$ cat src/rtl/memoria_pkg.sv
// Shared constants and types for the memoria arbiter slice.
package memoria_pkg;

  localparam int unsigned ADDR_W = 5;
  localparam int unsigned DATA_W = 14;

  typedef enum logic [1:0] {
    IDLE  = 2'd0,
    ISSUE = 2'd1,
    WAIT  = 2'd2,
    RESP  = 2'd3
  } state_e;

  localparam logic PORT_FETCH = 1'b0;
  localparam logic PORT_LS    = 1'b1;

  // Request fields latched at grant time.
  typedef struct packed {
    logic              sel;
    logic              we;
    logic [ADDR_W-1:0] add;
    logic [DATA_W-1:0] din;
  } req_t;

endpackage

$ cat src/rtl/memoria_arbiter_if.sv
// Bundle of the two requester ports, the memory port and the busy flag.
interface memoria_arbiter_if;
  import memoria_pkg::*;

  logic              p0_req;
  logic              p0_we;
  logic [ADDR_W-1:0] p0_add;
  logic [DATA_W-1:0] p0_din;
  logic              p0_ack;
  logic              p0_rvalid;
  logic [DATA_W-1:0] p0_dout;

  logic              p1_req;
  logic              p1_we;
  logic [ADDR_W-1:0] p1_add;
  logic [DATA_W-1:0] p1_din;
  logic              p1_ack;
  logic              p1_rvalid;
  logic [DATA_W-1:0] p1_dout;

  logic [ADDR_W-1:0] mem_add;
  logic              mem_en;
  logic              mem_we;
  logic [DATA_W-1:0] mem_din;
  logic [DATA_W-1:0] mem_dout;

  logic              busy;

  // Arbiter side.
  modport slave (
    input  p0_req, p0_we, p0_add, p0_din,
    input  p1_req, p1_we, p1_add, p1_din,
    input  mem_dout,
    output p0_ack, p0_rvalid, p0_dout,
    output p1_ack, p1_rvalid, p1_dout,
    output mem_add, mem_en, mem_we, mem_din,
    output busy
  );

  // Requesters plus the memory array.
  modport master (
    output p0_req, p0_we, p0_add, p0_din,
    output p1_req, p1_we, p1_add, p1_din,
    output mem_dout,
    input  p0_ack, p0_rvalid, p0_dout,
    input  p1_ack, p1_rvalid, p1_dout,
    input  mem_add, mem_en, mem_we, mem_din,
    input  busy
  );

endinterface

$ cat src/rtl/memoria_arbiter_rr_arb2.sv
// Two-way round-robin arbiter: on a tie the port other than last_gnt wins.
module rr_arb2 (
  input  logic       req0_i,
  input  logic       req1_i,
  input  logic       en_i,
  input  logic       last_gnt_i,
  output logic [1:0] gnt_o
);

  // One-hot grant, only while enabled.
  always_comb begin
    gnt_o = '0;
    if (en_i) begin
      if (req0_i && req1_i) begin
        gnt_o = last_gnt_i ? 2'b01 : 2'b10;
      end else if (req0_i) begin
        gnt_o = 2'b01;
      end else if (req1_i) begin
        gnt_o = 2'b10;
      end
    end
  end

endmodule

$ cat src/rtl/memoria_arbiter.sv
// Shares the single-port memoria array between the fetch port (0) and the
// load/store port (1). Every output is a register or a decode of registers.
module memoria_arbiter
  import memoria_pkg::*;
#(
  parameter int unsigned MEM_LAT = 1
) (
  input logic               clk,
  input logic               rst,
  memoria_arbiter_if.slave  bus
);

  localparam logic [1:0] LAT_INIT = 2'(MEM_LAT);

  state_e            state_q, state_d;
  logic [1:0]        cnt_q, cnt_d;
  logic              last_gnt_q, last_gnt_d;
  req_t              req_q, req_d;
  logic [1:0]        gnt;
  logic [DATA_W-1:0] p0_dout_q, p1_dout_q;
  logic              capture;

  rr_arb2 u_arb (
    .req0_i     (bus.p0_req),
    .req1_i     (bus.p1_req),
    .en_i       (state_q == IDLE),
    .last_gnt_i (last_gnt_q),
    .gnt_o      (gnt)
  );

  // Read data is taken on the final WAIT edge.
  assign capture = (state_q == WAIT) && (cnt_q == 2'd1);

  // State, wait counter, round-robin pointer and latched request.
  always_ff @(posedge clk) begin
    if (rst) begin
      state_q    <= IDLE;
      cnt_q      <= '0;
      last_gnt_q <= 1'b1;
      req_q      <= '0;
    end else begin
      state_q    <= state_d;
      cnt_q      <= cnt_d;
      last_gnt_q <= last_gnt_d;
      req_q      <= req_d;
    end
  end

  // Per-port read data holds until the next read completes on that port.
  always_ff @(posedge clk) begin
    if (rst) begin
      p0_dout_q <= '0;
      p1_dout_q <= '0;
    end else if (capture) begin
      if (req_q.sel == PORT_LS) begin
        p1_dout_q <= bus.mem_dout;
      end else begin
        p0_dout_q <= bus.mem_dout;
      end
    end
  end

  // Next state, counter and grant latching.
  always_comb begin
    state_d    = state_q;
    cnt_d      = cnt_q;
    last_gnt_d = last_gnt_q;
    req_d      = req_q;
    case (state_q)
      IDLE: begin
        if (gnt != 2'b00) begin
          state_d    = ISSUE;
          last_gnt_d = gnt[1];
          if (gnt[1]) begin
            req_d = '{sel: PORT_LS, we: bus.p1_we, add: bus.p1_add, din: bus.p1_din};
          end else begin
            req_d = '{sel: PORT_FETCH, we: bus.p0_we, add: bus.p0_add, din: bus.p0_din};
          end
        end
      end
      ISSUE: begin
        if (req_q.we) begin
          state_d = IDLE;
        end else begin
          state_d = WAIT;
          cnt_d   = LAT_INIT;
        end
      end
      WAIT: begin
        cnt_d = cnt_q - 2'd1;
        if (cnt_q == 2'd1) begin
          state_d = RESP;
        end
      end
      RESP: begin
        state_d = IDLE;
      end
      default: begin
        state_d = IDLE;
      end
    endcase
  end

  // Output decode from registered state only.
  always_comb begin
    bus.p0_ack    = (state_q == ISSUE) && (req_q.sel == PORT_FETCH);
    bus.p1_ack    = (state_q == ISSUE) && (req_q.sel == PORT_LS);
    bus.p0_rvalid = (state_q == RESP)  && (req_q.sel == PORT_FETCH);
    bus.p1_rvalid = (state_q == RESP)  && (req_q.sel == PORT_LS);
    bus.p0_dout   = p0_dout_q;
    bus.p1_dout   = p1_dout_q;
    bus.mem_en    = (state_q == ISSUE);
    bus.mem_we    = (state_q == ISSUE) && req_q.we;
    bus.mem_add   = req_q.add;
    bus.mem_din   = req_q.din;
    bus.busy      = (state_q != IDLE);
  end

endmodule

$ cat src/flat_wrapper.sv
// flat-port wrapper written by rule: the top's interface ports become plain ports
module memoria_arbiter_flat import memoria_pkg::*;
#(
  parameter int unsigned MEM_LAT = 1
)
  (clk, rst, bus_p0_req, bus_p0_we, bus_p0_add, bus_p0_din, bus_p1_req, bus_p1_we, bus_p1_add, bus_p1_din, bus_mem_dout, bus_p0_ack, bus_p0_rvalid, bus_p0_dout, bus_p1_ack, bus_p1_rvalid, bus_p1_dout, bus_mem_add, bus_mem_en, bus_mem_we, bus_mem_din, bus_busy);
  memoria_arbiter_if bus_i ();
  input logic clk;
  input logic rst;
  input wire logic [$bits(bus_i.p0_req)-1:0] bus_p0_req;
  input wire logic [$bits(bus_i.p0_we)-1:0] bus_p0_we;
  input wire logic [$bits(bus_i.p0_add)-1:0] bus_p0_add;
  input wire logic [$bits(bus_i.p0_din)-1:0] bus_p0_din;
  input wire logic [$bits(bus_i.p1_req)-1:0] bus_p1_req;
  input wire logic [$bits(bus_i.p1_we)-1:0] bus_p1_we;
  input wire logic [$bits(bus_i.p1_add)-1:0] bus_p1_add;
  input wire logic [$bits(bus_i.p1_din)-1:0] bus_p1_din;
  input wire logic [$bits(bus_i.mem_dout)-1:0] bus_mem_dout;
  output wire logic [$bits(bus_i.p0_ack)-1:0] bus_p0_ack;
  output wire logic [$bits(bus_i.p0_rvalid)-1:0] bus_p0_rvalid;
  output wire logic [$bits(bus_i.p0_dout)-1:0] bus_p0_dout;
  output wire logic [$bits(bus_i.p1_ack)-1:0] bus_p1_ack;
  output wire logic [$bits(bus_i.p1_rvalid)-1:0] bus_p1_rvalid;
  output wire logic [$bits(bus_i.p1_dout)-1:0] bus_p1_dout;
  output wire logic [$bits(bus_i.mem_add)-1:0] bus_mem_add;
  output wire logic [$bits(bus_i.mem_en)-1:0] bus_mem_en;
  output wire logic [$bits(bus_i.mem_we)-1:0] bus_mem_we;
  output wire logic [$bits(bus_i.mem_din)-1:0] bus_mem_din;
  output wire logic [$bits(bus_i.busy)-1:0] bus_busy;
  assign bus_i.p0_req = bus_p0_req;
  assign bus_i.p0_we = bus_p0_we;
  assign bus_i.p0_add = bus_p0_add;
  assign bus_i.p0_din = bus_p0_din;
  assign bus_i.p1_req = bus_p1_req;
  assign bus_i.p1_we = bus_p1_we;
  assign bus_i.p1_add = bus_p1_add;
  assign bus_i.p1_din = bus_p1_din;
  assign bus_i.mem_dout = bus_mem_dout;
  assign bus_p0_ack = bus_i.p0_ack;
  assign bus_p0_rvalid = bus_i.p0_rvalid;
  assign bus_p0_dout = bus_i.p0_dout;
  assign bus_p1_ack = bus_i.p1_ack;
  assign bus_p1_rvalid = bus_i.p1_rvalid;
  assign bus_p1_dout = bus_i.p1_dout;
  assign bus_mem_add = bus_i.mem_add;
  assign bus_mem_en = bus_i.mem_en;
  assign bus_mem_we = bus_i.mem_we;
  assign bus_mem_din = bus_i.mem_din;
  assign bus_busy = bus_i.busy;
  memoria_arbiter #(.MEM_LAT(MEM_LAT)) u_core (.clk(clk), .rst(rst), .bus(bus_i));
endmodule
$ cat config.mk
export PLATFORM = ihp-sg13g2
export DESIGN_NAME = memoria_arbiter_flat
export DESIGN_NICKNAME = d
export VERILOG_FILES = /design/src/rtl/memoria_pkg.sv /design/src/rtl/memoria_arbiter_if.sv /design/src/rtl/memoria_arbiter_rr_arb2.sv /design/src/rtl/memoria_arbiter.sv /design/src/flat_wrapper.sv
export SDC_FILE = /design/constraint.sdc
export NUM_CORES = 1
export LEC_CHECK = 0
export ABC_AREA = 1
export BUFFER_PORTS_ARGS = -buffer_cell sg13g2_buf_4
export CAP_MARGIN = 20
export CORE_UTILIZATION = 36
export CTS_CLUSTER_DIAMETER = 50
export DETAILED_ROUTE_END_ITERATION = 10
export HOLD_SLACK_MARGIN = 0.12
export PLACE_DENSITY = 0.59
export SYNTH_ARGS = -nofsm -noshare
export SYNTH_HDL_FRONTEND = slang
export SYNTH_SLANG_ARGS = --single-unit
$ cat constraint.sdc
create_clock -name clk -period 0.9 [get_ports clk]
set_input_delay 0.09 -clock clk [delete_from_list [all_inputs] [get_ports clk]]
set_output_delay 0.09 -clock clk [all_outputs]
set_load 0.01 [all_outputs]
**Word-level counts from Yosys, hierarchy flattened**

Index checks and enable logic that the tools add are counted.

- Flip-flop bits (word level): 54
- Bits of input ports: 58
- Output and inout port bits: 54

- $add $sub $neg: 1
- Equal/unequal tests: 7
- Multiplexer cells: 12
- Bitwise gates (word level): 1
- Reductions and logical operators: 16

Operator list:

| cell | count |
|---|---|
| 21-bit two-way mux | 1 |
| 2-bit two-way mux | 9 |
| 2-bit AND reduction | 5 |
| 2-bit case mux with 4 select lines | 1 |
| 1-bit logical AND | 7 |
| 2-bit nonzero test | 3 |
| 2-bit by 1-bit equality test with 1-bit output (second input constant) | 2 |
| 2-bit equality test (second input constant) | 2 |
| 2-bit != test (second input constant) | 2 |
| 2-bit case mux with 2 select lines | 1 |
| 2-bit logical NOT | 1 |
| 2-bit by 1-bit != test with 1-bit output (second input constant) | 1 |
| 2-bit by 1-bit subtractor with 2-bit output (second input constant) | 1 |
| 1-bit inverter | 1 |

**Logic depth before layout (Yosys ltp)**

Gate-level depths: netlist of run 1.

- Word-level depth: 7
- Mapped depth: 8
- Mapped depth without buffers: 6

**Modules after synthesis**

A second synthesis of run 1 with hierarchy kept.

- Cell total of the unflattened synthesis: 392
- Area, all modules: 5624.6 µm²

Modules (own cells, without submodules):

| module | instances | cells each | area each (µm²) |
|---|---|---|---|
| memoria_arbiter | 1 | 384 | 5544.8 |
| rr_arb2 | 1 | 8 | 79.8 |

**Least setup slack after synthesis of run 1**

No wires, ideal clock.

- Path kind: register -> register
- Start point: reg u_core.state_q[0]
- End point: reg u_core.p0_dout_q[6], in the netlist u_core.bus.p0_dout[6]
- Setup time: 0.119 ns
- Arrival: 0.721 ns
- Required time: 0.781 ns
- Slack: 0.060 ns
- Cell stages (with the launch flop): 9
- Buffers on the path: 2
- Period minus slack after synthesis: 0.840 ns
- Cell sequence: dfrbpq_1 > inv_2 > nand2_2 > nor3_2 > buf_8 > buf_8 > nand3_1 > nand2_1 > nor2_1

- Cells in the longest elaborated chain, start to end: 3

RTL lines:

| item | line | RTL |
|---|---|---|
| start: declaration | memoria_arbiter.sv:15 | `state_e state_q, state_d;` |
| start signal: assignment | memoria_arbiter.sv:42 | `state_q <= state_d;` |
| 2-bit equality test | memoria_arbiter.sv:32 | `assign capture = (state_q == WAIT) && (cnt_q == 2'd1);` |
| 1-bit logical AND | memoria_arbiter.sv:32 |  |
| 2-bit AND reduction (no line) | -- |  |
| end signal: assignment | memoria_arbiter.sv:58 | `p0_dout_q <= bus.mem_dout;` |
| end: declaration | memoria_arbiter.sv:20 | `logic [DATA_W-1:0] p0_dout_q, p1_dout_q;` |

Every way passes these cells.
A chain may end at the register's enable or synchronous reset.

**Worst setup path in the final report of run 1**

- Start point: reg u_core.state_q[0]
- End point: out bus_p1_rvalid

- Cells in the longest elaborated chain, start to end: 2

RTL lines:

| item | line | RTL |
|---|---|---|
| 2-bit equality test | memoria_arbiter.sv:109 | `bus.p1_rvalid = (state_q == RESP) && (req_q.sel == PORT_LS);` |
| 1-bit logical AND | memoria_arbiter.sv:109 |  |
| end: declaration | flat_wrapper.sv:23 | `output wire logic [$bits(bus_i.p1_rvalid)-1:0] bus_p1_rvalid;` |

Every way passes these cells.

==> summary.md, run 1 <==
| Metric | Value |
|---|---|
| Tap cells | 0 |
| Clock Latency Late Sink | 0.24 ns |
| CTS sink count | 54 |
| Initial Utilization | 0.368 |
| Die width | 158 um |
| IO buf count | 111 |
| CP max FO | 3 |
| Core area | 0.0148 mm^2 |
| Worst EP arrival | 0.85 ns |
| Initial antenna violation count | 0 |
| Crit path capture | bus_p1_rvalid |
| Violated checks | negative setup slack |
| Distinct cell type count after synthesis | 18 |
| Drt pass-1 iters | 4 |
| Slowest-stage cell, CP | dfrbpq_2 |
| Post-route cell area | 0.00922 mm^2 |
| Final ANT Viol Nets | 0 |
| Fin crit share | 1.04 |
| Unrepaired setup endpoints after global routing | yes |
| Worst setup margin | -0.0400 ns |
| Worst Tran Pin Value | 0.171 ns |
| Endpoints failing setup | 22 |
| Maximum VDD drop | 14.8 mV |
| Flop-to-flop setup slack | -0.03 ns |
| F_max | around 1100 MHz |
| Clock slew at reported path FFs | roughly 0.050 ns |
| Largest net degree at the start of global routing | 9 |
| Req. time, crit path | roughly 0.81 ns |
| Fraction of layout cells with a size suffix above 1 | 0.366 |
| Cells after synthesis | 403 |
| Final GP Congestion | 0.525 |
| CTS tree | built |
| Util after Layout | 0.623 |
| Worst Setup Path Type | flip-flop to primary output |
| Pleak | approximately 440 nW |
| Avg WL per Cell | around 21 um |
| Total Wirelength | 13300 um |
| Nets | 702 |
| CP max stage delay | 0.22 ns |
| Fin crit period | 0.940 ns |
| First-pass GRT wire length | 20600 um |
| Placement row count | 32 |
| Layout area overhead | 69.3% |
| Die area | between 0.02 and 0.025 mm^2 |
| Max-fanout violation count | 0 |
| Post-Route Skew | between 0.003 and 0.004 ns |
| Min Hold Slack | 0.130 ns |
| #FFs+latches synth | 54 |
| Number of synthesis warnings | 1 |
| Hold crit path type | input port to flip-flop |
| Total grt overflow | 0 |
| Fin. max-slew vios | 0 |
| Detail Placement HPWL | 9930 um |
| Post-synthesis sequential area ratio | 0.486 |
| Post-synthesis cell area | 0.00545 mm^2 |
| DP Area | about 0.0076 mm^2 |
| CP startpoint | u_core.state_q[0] |
| Htree depth | 3 |
| Metal4 wire length | 133 um |
| Root Driver | buf_4 |
| Crit end category | primary output |
| CP cell instances | inv_4, buf_8, buf_1, nor3_2, buf_4 |
| Worst slack at placement | -0.0496 ns |
| All-Layer GR Usage | 0.0734 |
| N_diodes | 0 |
| TritonCTS Buffers | 9 |
| WL Metal3 | approximately 6000 um |
| Vias in the first global route | 3292 |
| Status | finished with violations |
| CTS max path bufs | 2 |
| P per Cell Area | 662 mW/mm^2 |
| Worst r2r src | u_core.state_q[0] |
| Max Used Layer | Metal4 |
| Avg Vias per Cell | 4.73 |
| FF-to-FF End | u_core.bus.p1_dout[12] |
| Max-cap violations | 0 |
| Metal2 WL | 7200 um |
| Die Ht | 158 um |
| Crit path launch type | flip-flop |
| Worst R2R Path Depth | 8 |
| Initial DRC count | 93 |
| Number of I/O pins | 112 |
| Routed vias | 3045 |
| Final Hold Fails | 0 |
| Synthesized area per cell | 13.5 um^2 |
| Overall power | 6.10 mW |
| DRC violations left | 0 |
| Slew Limit Headroom | 0.932 |
through the flow:
step | std cells | setup TNS [ns]
2_1_floorplan | 456 | 0
3_3_place_gp | 577 | -0.0279
3_5_place_dp | 577 | -0.421
4_1_cts | 643 | -0.341
5_1_grt | 644 | -3.64
6_report | 644 | -0.254
how the worst min path moves through the flow:
| stage | from | to | slack [ns] | cells past startpoint |
|---|---|---|---|---|
| detailed placement | rst | u_core.req_q[20] | 0.24 | 2 |
| global placement | rst | u_core.req_q[20] | 0.24 | 2 |
| CTS | bus_mem_dout[13] | u_core.bus.p1_dout[13] | 0.12 | 5 |
| finish | bus_mem_dout[12] | u_core.bus.p0_dout[12] | 0.13 | 5 |
| floorplan | rst | u_core.cnt_q[1] | 0.14 | 1 |
| global route | bus_mem_dout[12] | u_core.bus.p0_dout[12] | 0.13 | 5 |
worst max-delay path, delay by kind of cell (launching register included):
| kind | cells | cell delay, ns |
|---|---|---|
| buffers and inverters | 4 | 0.30 |
| flip-flops | 1 | 0.22 |
| AND/OR/NAND/NOR | 1 | 0.10 |
registers in the layout, summed over array words and instances, names as in the netlist:
register / count
u_core.last_gnt_q: 1
u_core.bus.mem_din: 14
u_core.state_q: 2
u_core.req_q: 2
u_core.bus.mem_add: 5
u_core.cnt_q: 2
u_core.bus.p0_dout: 14
u_core.bus.p1_dout: 14
metal layers:
metal	global-route usage	vias to the layer above
Metal2	0.185	1314
Metal1	-	1709
Metal5	0	-
Metal4	0	0
Metal3	0.116	22
timing repair:
item | CTS | global route
setup buffers | 12 | 3
gates cloned | 0 | 0
pin swaps | 6 | 18
gates resized for setup | 58 | 60
hold buffers | 43 | 1
hold endpoints to repair | 27 | 1
endpoints found under the setup margin | 43 | 60
layout by cell type (no fill, tap or decap), drive strengths merged:
| cell type | count |
|---|---|
| a21oi | 54 |
| buf | 187 |
| dfrbpq | 54 |
| dlygate4sd3 | 44 |
| inv | 47 |
| nand2 | 93 |
| nand2b | 38 |
| nand3 | 31 |
| nor2 | 34 |
| nor3 | 4 |
| nor4 | 1 |
| o21ai | 3 |
| tiehi | 54 |
where the power goes:
| group | switching (mW) | total [mW] | internal [mW] |
|---|---|---|---|
| Clock | 0.510 | 0.886 | 0.376 |
| Sequential | 0.0778 | 3.59 | 3.51 |
| Combinational | 0.693 | 1.63 | 0.939 |
cell type report:
cell class | count | area (um^2)
Clock inverter | 2 | 10.9
Sequential cell | 54 | 2650
Fill cell | 746 | 5590
Inverter | 45 | 263
Multi-Input combinational cell | 258 | 2370
Tie cell | 54 | 392
Clock buffer | 9 | 131
Timing Repair Buffer | 222 | 3400
kinds of logic after synthesis:
logic type             share of synthesized area
other                                    0.00133
flip-flops                                 0.486
buffers and inverters                      0.122
AND/OR/NAND/NOR                            0.296
AO/OA/AOI/OAI                             0.0950
cells in the mapped netlist:
master	n	area, um^2
nand2b_1	38	345
a21oi_1	54	490
nor4_1	1	10.9
buf_2	5	45.4
dfrbpq_1	54	2650
nor3_1	3	27.2
nand3_1	31	281
buf_8	5	118
nor2_1	33	240
nand2_2	1	10.9
nor3_2	1	16.3
buf_1	35	254
nor2_2	1	10.9
o21ai_1	3	27.2
tiehi	1	7.26
inv_2	2	14.5
nand2_1	92	668
inv_1	43	234
Power figures use the tool's default switching activity.
==> run 2: changes to the inputs <==
--- a/config.mk
+++ b/config.mk
@@ -8,11 +8,12 @@
 export ABC_AREA = 1
 export BUFFER_PORTS_ARGS = -buffer_cell sg13g2_buf_4
 export CAP_MARGIN = 20
-export CORE_UTILIZATION = 36
+export CORE_UTILIZATION = 47
 export CTS_CLUSTER_DIAMETER = 50
 export DETAILED_ROUTE_END_ITERATION = 10
 export HOLD_SLACK_MARGIN = 0.12
-export PLACE_DENSITY = 0.59
+export PLACE_DENSITY = 0.75
 export SYNTH_ARGS = -nofsm -noshare
 export SYNTH_HDL_FRONTEND = slang
+export SYNTH_HIERARCHICAL = 1
 export SYNTH_SLANG_ARGS = --single-unit
==> summary.md, run 2 <==
| Metric | Value |
|---|---|
| Clock Latency Late Sink | 0.23 ns |
| Initial antenna violation count | 0 |
| Fraction of layout cells with a size suffix above 1 | 0.412 |
| TritonCTS Buffers | 9 |
| Initial Utilization | 0.488 |
| Detail Placement HPWL | 9930 um |
| Avg Vias per Cell | 4.86 |
| Fin crit period | 1.11 ns |
| Routed vias | slightly above 3000 |
| Cells after synthesis | 392 |
| CTS max path bufs | 2 |
| Final ANT Viol Nets | 0 |
| Vias in the first global route | 3105 |
| CP max FO | 4 |
| Post-synthesis cell area | 0.00562 mm^2 |
| Area contributors post-synth | dfrbpq_1 (47%), nand2_1 (7.2%), nor2_1 (5.5%) |
| Commonest non-fill, non-tap cells in the layout | buf_4 (124), nand2_1 (54), tiehi (54), dfrbpq_1 (52), inv_1 (41) |
| Maximum VDD drop | 29.0 mV |
| Violated checks | negative setup slack |
| Flop-to-flop setup slack | -0.21 ns |
| Total Wirelength | 13300 um |
| Pleak | 251 nW |
| CTS sink count | 54 |
| Count leader, synth | nand2_1 |
| Fin crit share | 1.23 |
| Number of I/O pins | 112 |
| Die width | 144 um |
| Core area | 0.0115 mm^2 |
| Main flop type after synthesis | dfrbpq_1 |
| Avg WL per Cell | 21.4 um |
| Hold path start | bus_p0_din[4] |
| Metal4 wire length | 361 um |
| Crit end category | flip-flop |
| Clock slew at reported path FFs | 0.06 ns |
| Tap cells | 0 |
| P per Cell Area | 1030 mW/mm^2 |
| Largest net degree at the start of global routing | 9 |
| All-Layer GR Usage | 0.0873 |
| Post-synthesis sequential area ratio | 0.470 |
| Hold crit path type | input port to flip-flop |
| Worst R2R Path Depth | 10 |
| Cell taking the most area after synthesis | dfrbpq_1 |
| Most common cell after layout, fill and taps aside | buf_4 |
| Layout area overhead | 56.4% |
| Post-Route Skew | around 0.0047 ns |
| Number of synthesis warnings | 5 |
| Worst Hold Depth | 5 |
| Worst Tran Pin Value | 0.202 ns |
| Status | finished with violations |
| Slew Limit Headroom | 0.919 |
| Worst EP arrival | 1.24 ns |
| Post-synth top area share | 0.470 |
| Drt pass-1 iters | 4 |
| Die Ht | 144 um |
| Total grt overflow | 0 |
| IO buf count | 111 |
| Max-cap violations | 0 |
| Metal2 WL | 7230 um |
| Crit path launch type | flip-flop |
| FF-to-FF End | u_core/bus.p1_dout[2] |
| Distinct cell type count after synthesis | 22 |
| #FFs+latches synth | 54 |
| Final GP Congestion | between 0.5 and 0.6 |
| Post-route cell area | 0.00880 mm^2 |
| Nets | about 670 |
| First-pass GRT wire length | 20800 um |
| WL Metal3 | 5700 um |
| Req. time, crit path | approximately 1 ns |
| F_max | 900 MHz |
| Synth cell count leaders | nand2_1 (56), dfrbpq_1 (54), nor2_1 (43) |
| DRC violations left | 0 |
| WHS Endpoint | u_core/bus.mem_din[4] |
| Unrepaired setup endpoints after global routing | yes |
| Min Hold Slack | approximately 0.14 ns |
| Root Driver | buf_4 |
| Max-fanout violation count | 0 |
| Fin. max-slew vios | 0 |
| Worst Setup Path Type | flip-flop to flip-flop |
| N_diodes | 0 |
| Placement row count | 28 |
| Final Hold Fails | 0 |
| Worst setup margin | -0.211 ns |
| Worst r2r src | u_core/state_q[0] |
| Synthesized area per cell | 14.3 um^2 |
| CTS tree | built |
| Initial DRC count | about 180 |
| DP Area | 0.00778 mm^2 |
| Die area | 0.0208 mm^2 |
| Htree depth | 3 |
| Endpoints failing setup | 56 |
==> run 2: changes by cell type in the layout (fill, tap and decap cells not counted), sizes merged, moves of 15 or more <==
cell         change
nor2            +15
nor2b           +28
dlygate4sd3     -20
o21ai           +18
nor3            +22
nand2           -31
a21oi           -50
==> run 2: worst max-delay path by stage <==
stage | start | slack, ns | end | depth (start not counted)
after global routing | u_core/state_q[0] | -0.28 | u_core/bus.mem_din[2] | 9
after floorplan | u_core/state_q[0] | -0.11 | u_core/bus.mem_din[8] | 9
after detailed placement | u_core/state_q[0] | -0.19 | u_core/bus.mem_add[0] | 8
after CTS | u_core/state_q[1] | -0.13 | u_core/bus.mem_add[2] | 10
final | u_core/state_q[0] | -0.21 | u_core/bus.p1_dout[2] | 10
after global placement | u_core/state_q[0] | -0.12 | u_core/bus.mem_din[12] | 8
==> run 2: cells by family (layout without fill, tap and decap cells) <==
kind of cell | Yosys count | in the layout | share of synthesized area
and+or+nand+nor | 225 | 225 | 0.367
buffers and inverters | 87 | 263 | 0.121
DFF | 54 | 54 | 0.470
AOI/OAI and AO/OA | 25 | 25 | 0.0403
other | 1 | 54 | 0.00129
==> run 2: critical path, cell delays in order (launching register included) <==
cell,delay (ns)
dfrbpq_2,0.19
buf_2,0.08
buf_8,0.08
inv_8,0.02
nand2_2,0.06
nor2_2,0.15
buf_2,0.14
buf_2,0.09
nand3_1,0.09
nand2_1,0.07
nor2b_2,0.04
==> run 2: where the power goes <==
part,internal [mW],switching (mW)
Combinational,2.02,1.72
Clock,0.438,0.535
Sequential,4.09,0.245
==> run 2: cell type report <==
class | count | area, um^2
timing repair buffer | 202 | 2840
fill | 513 | 2730
sequential | 54 | 2650
multi-input combinational | 250 | 2460
tie | 54 | 392
inverter | 45 | 270
clock buffer | 14 | 167
clock inverter | 2 | 10.9
==> run 2: per-layer routing <==
| metal | share of wire | global-route usage |
|---|---|---|
| Metal2 | 0.54 | 0.230 |
| Metal3 | 0.43 | 0.131 |
| Metal4 | 0.027 | 0 |
| Metal5 | 0 | 0 |
==> run 2: repair_timing <==
action	in CTS	in global routing
setup endpoints to repair	60	61
gates resized for setup	37	30
setup buffers	17	5
endpoints found under the hold margin	13	2
hold buffers	22	2
pin swaps	14	8
==> run 2: through the flow <==
stage / setup TNS [ns] / instances / power [mW] / util / setup slack, ns
finish: -7.95 / 621 / 9.04 / 0.763 / -0.211
CTS: -6.12 / 620 / 8.91 / 0.747 / -0.133
detailed placement: -6.07 / 569 / 7.38 / 0.675 / -0.189
global route: -12.22 / 621 / 9.56 / 0.763 / -0.282
global placement: -4.44 / 569 / 7.30 / 0.675 / -0.125
floorplan: -2.39 / 445 / 6.08 / - / -0.115
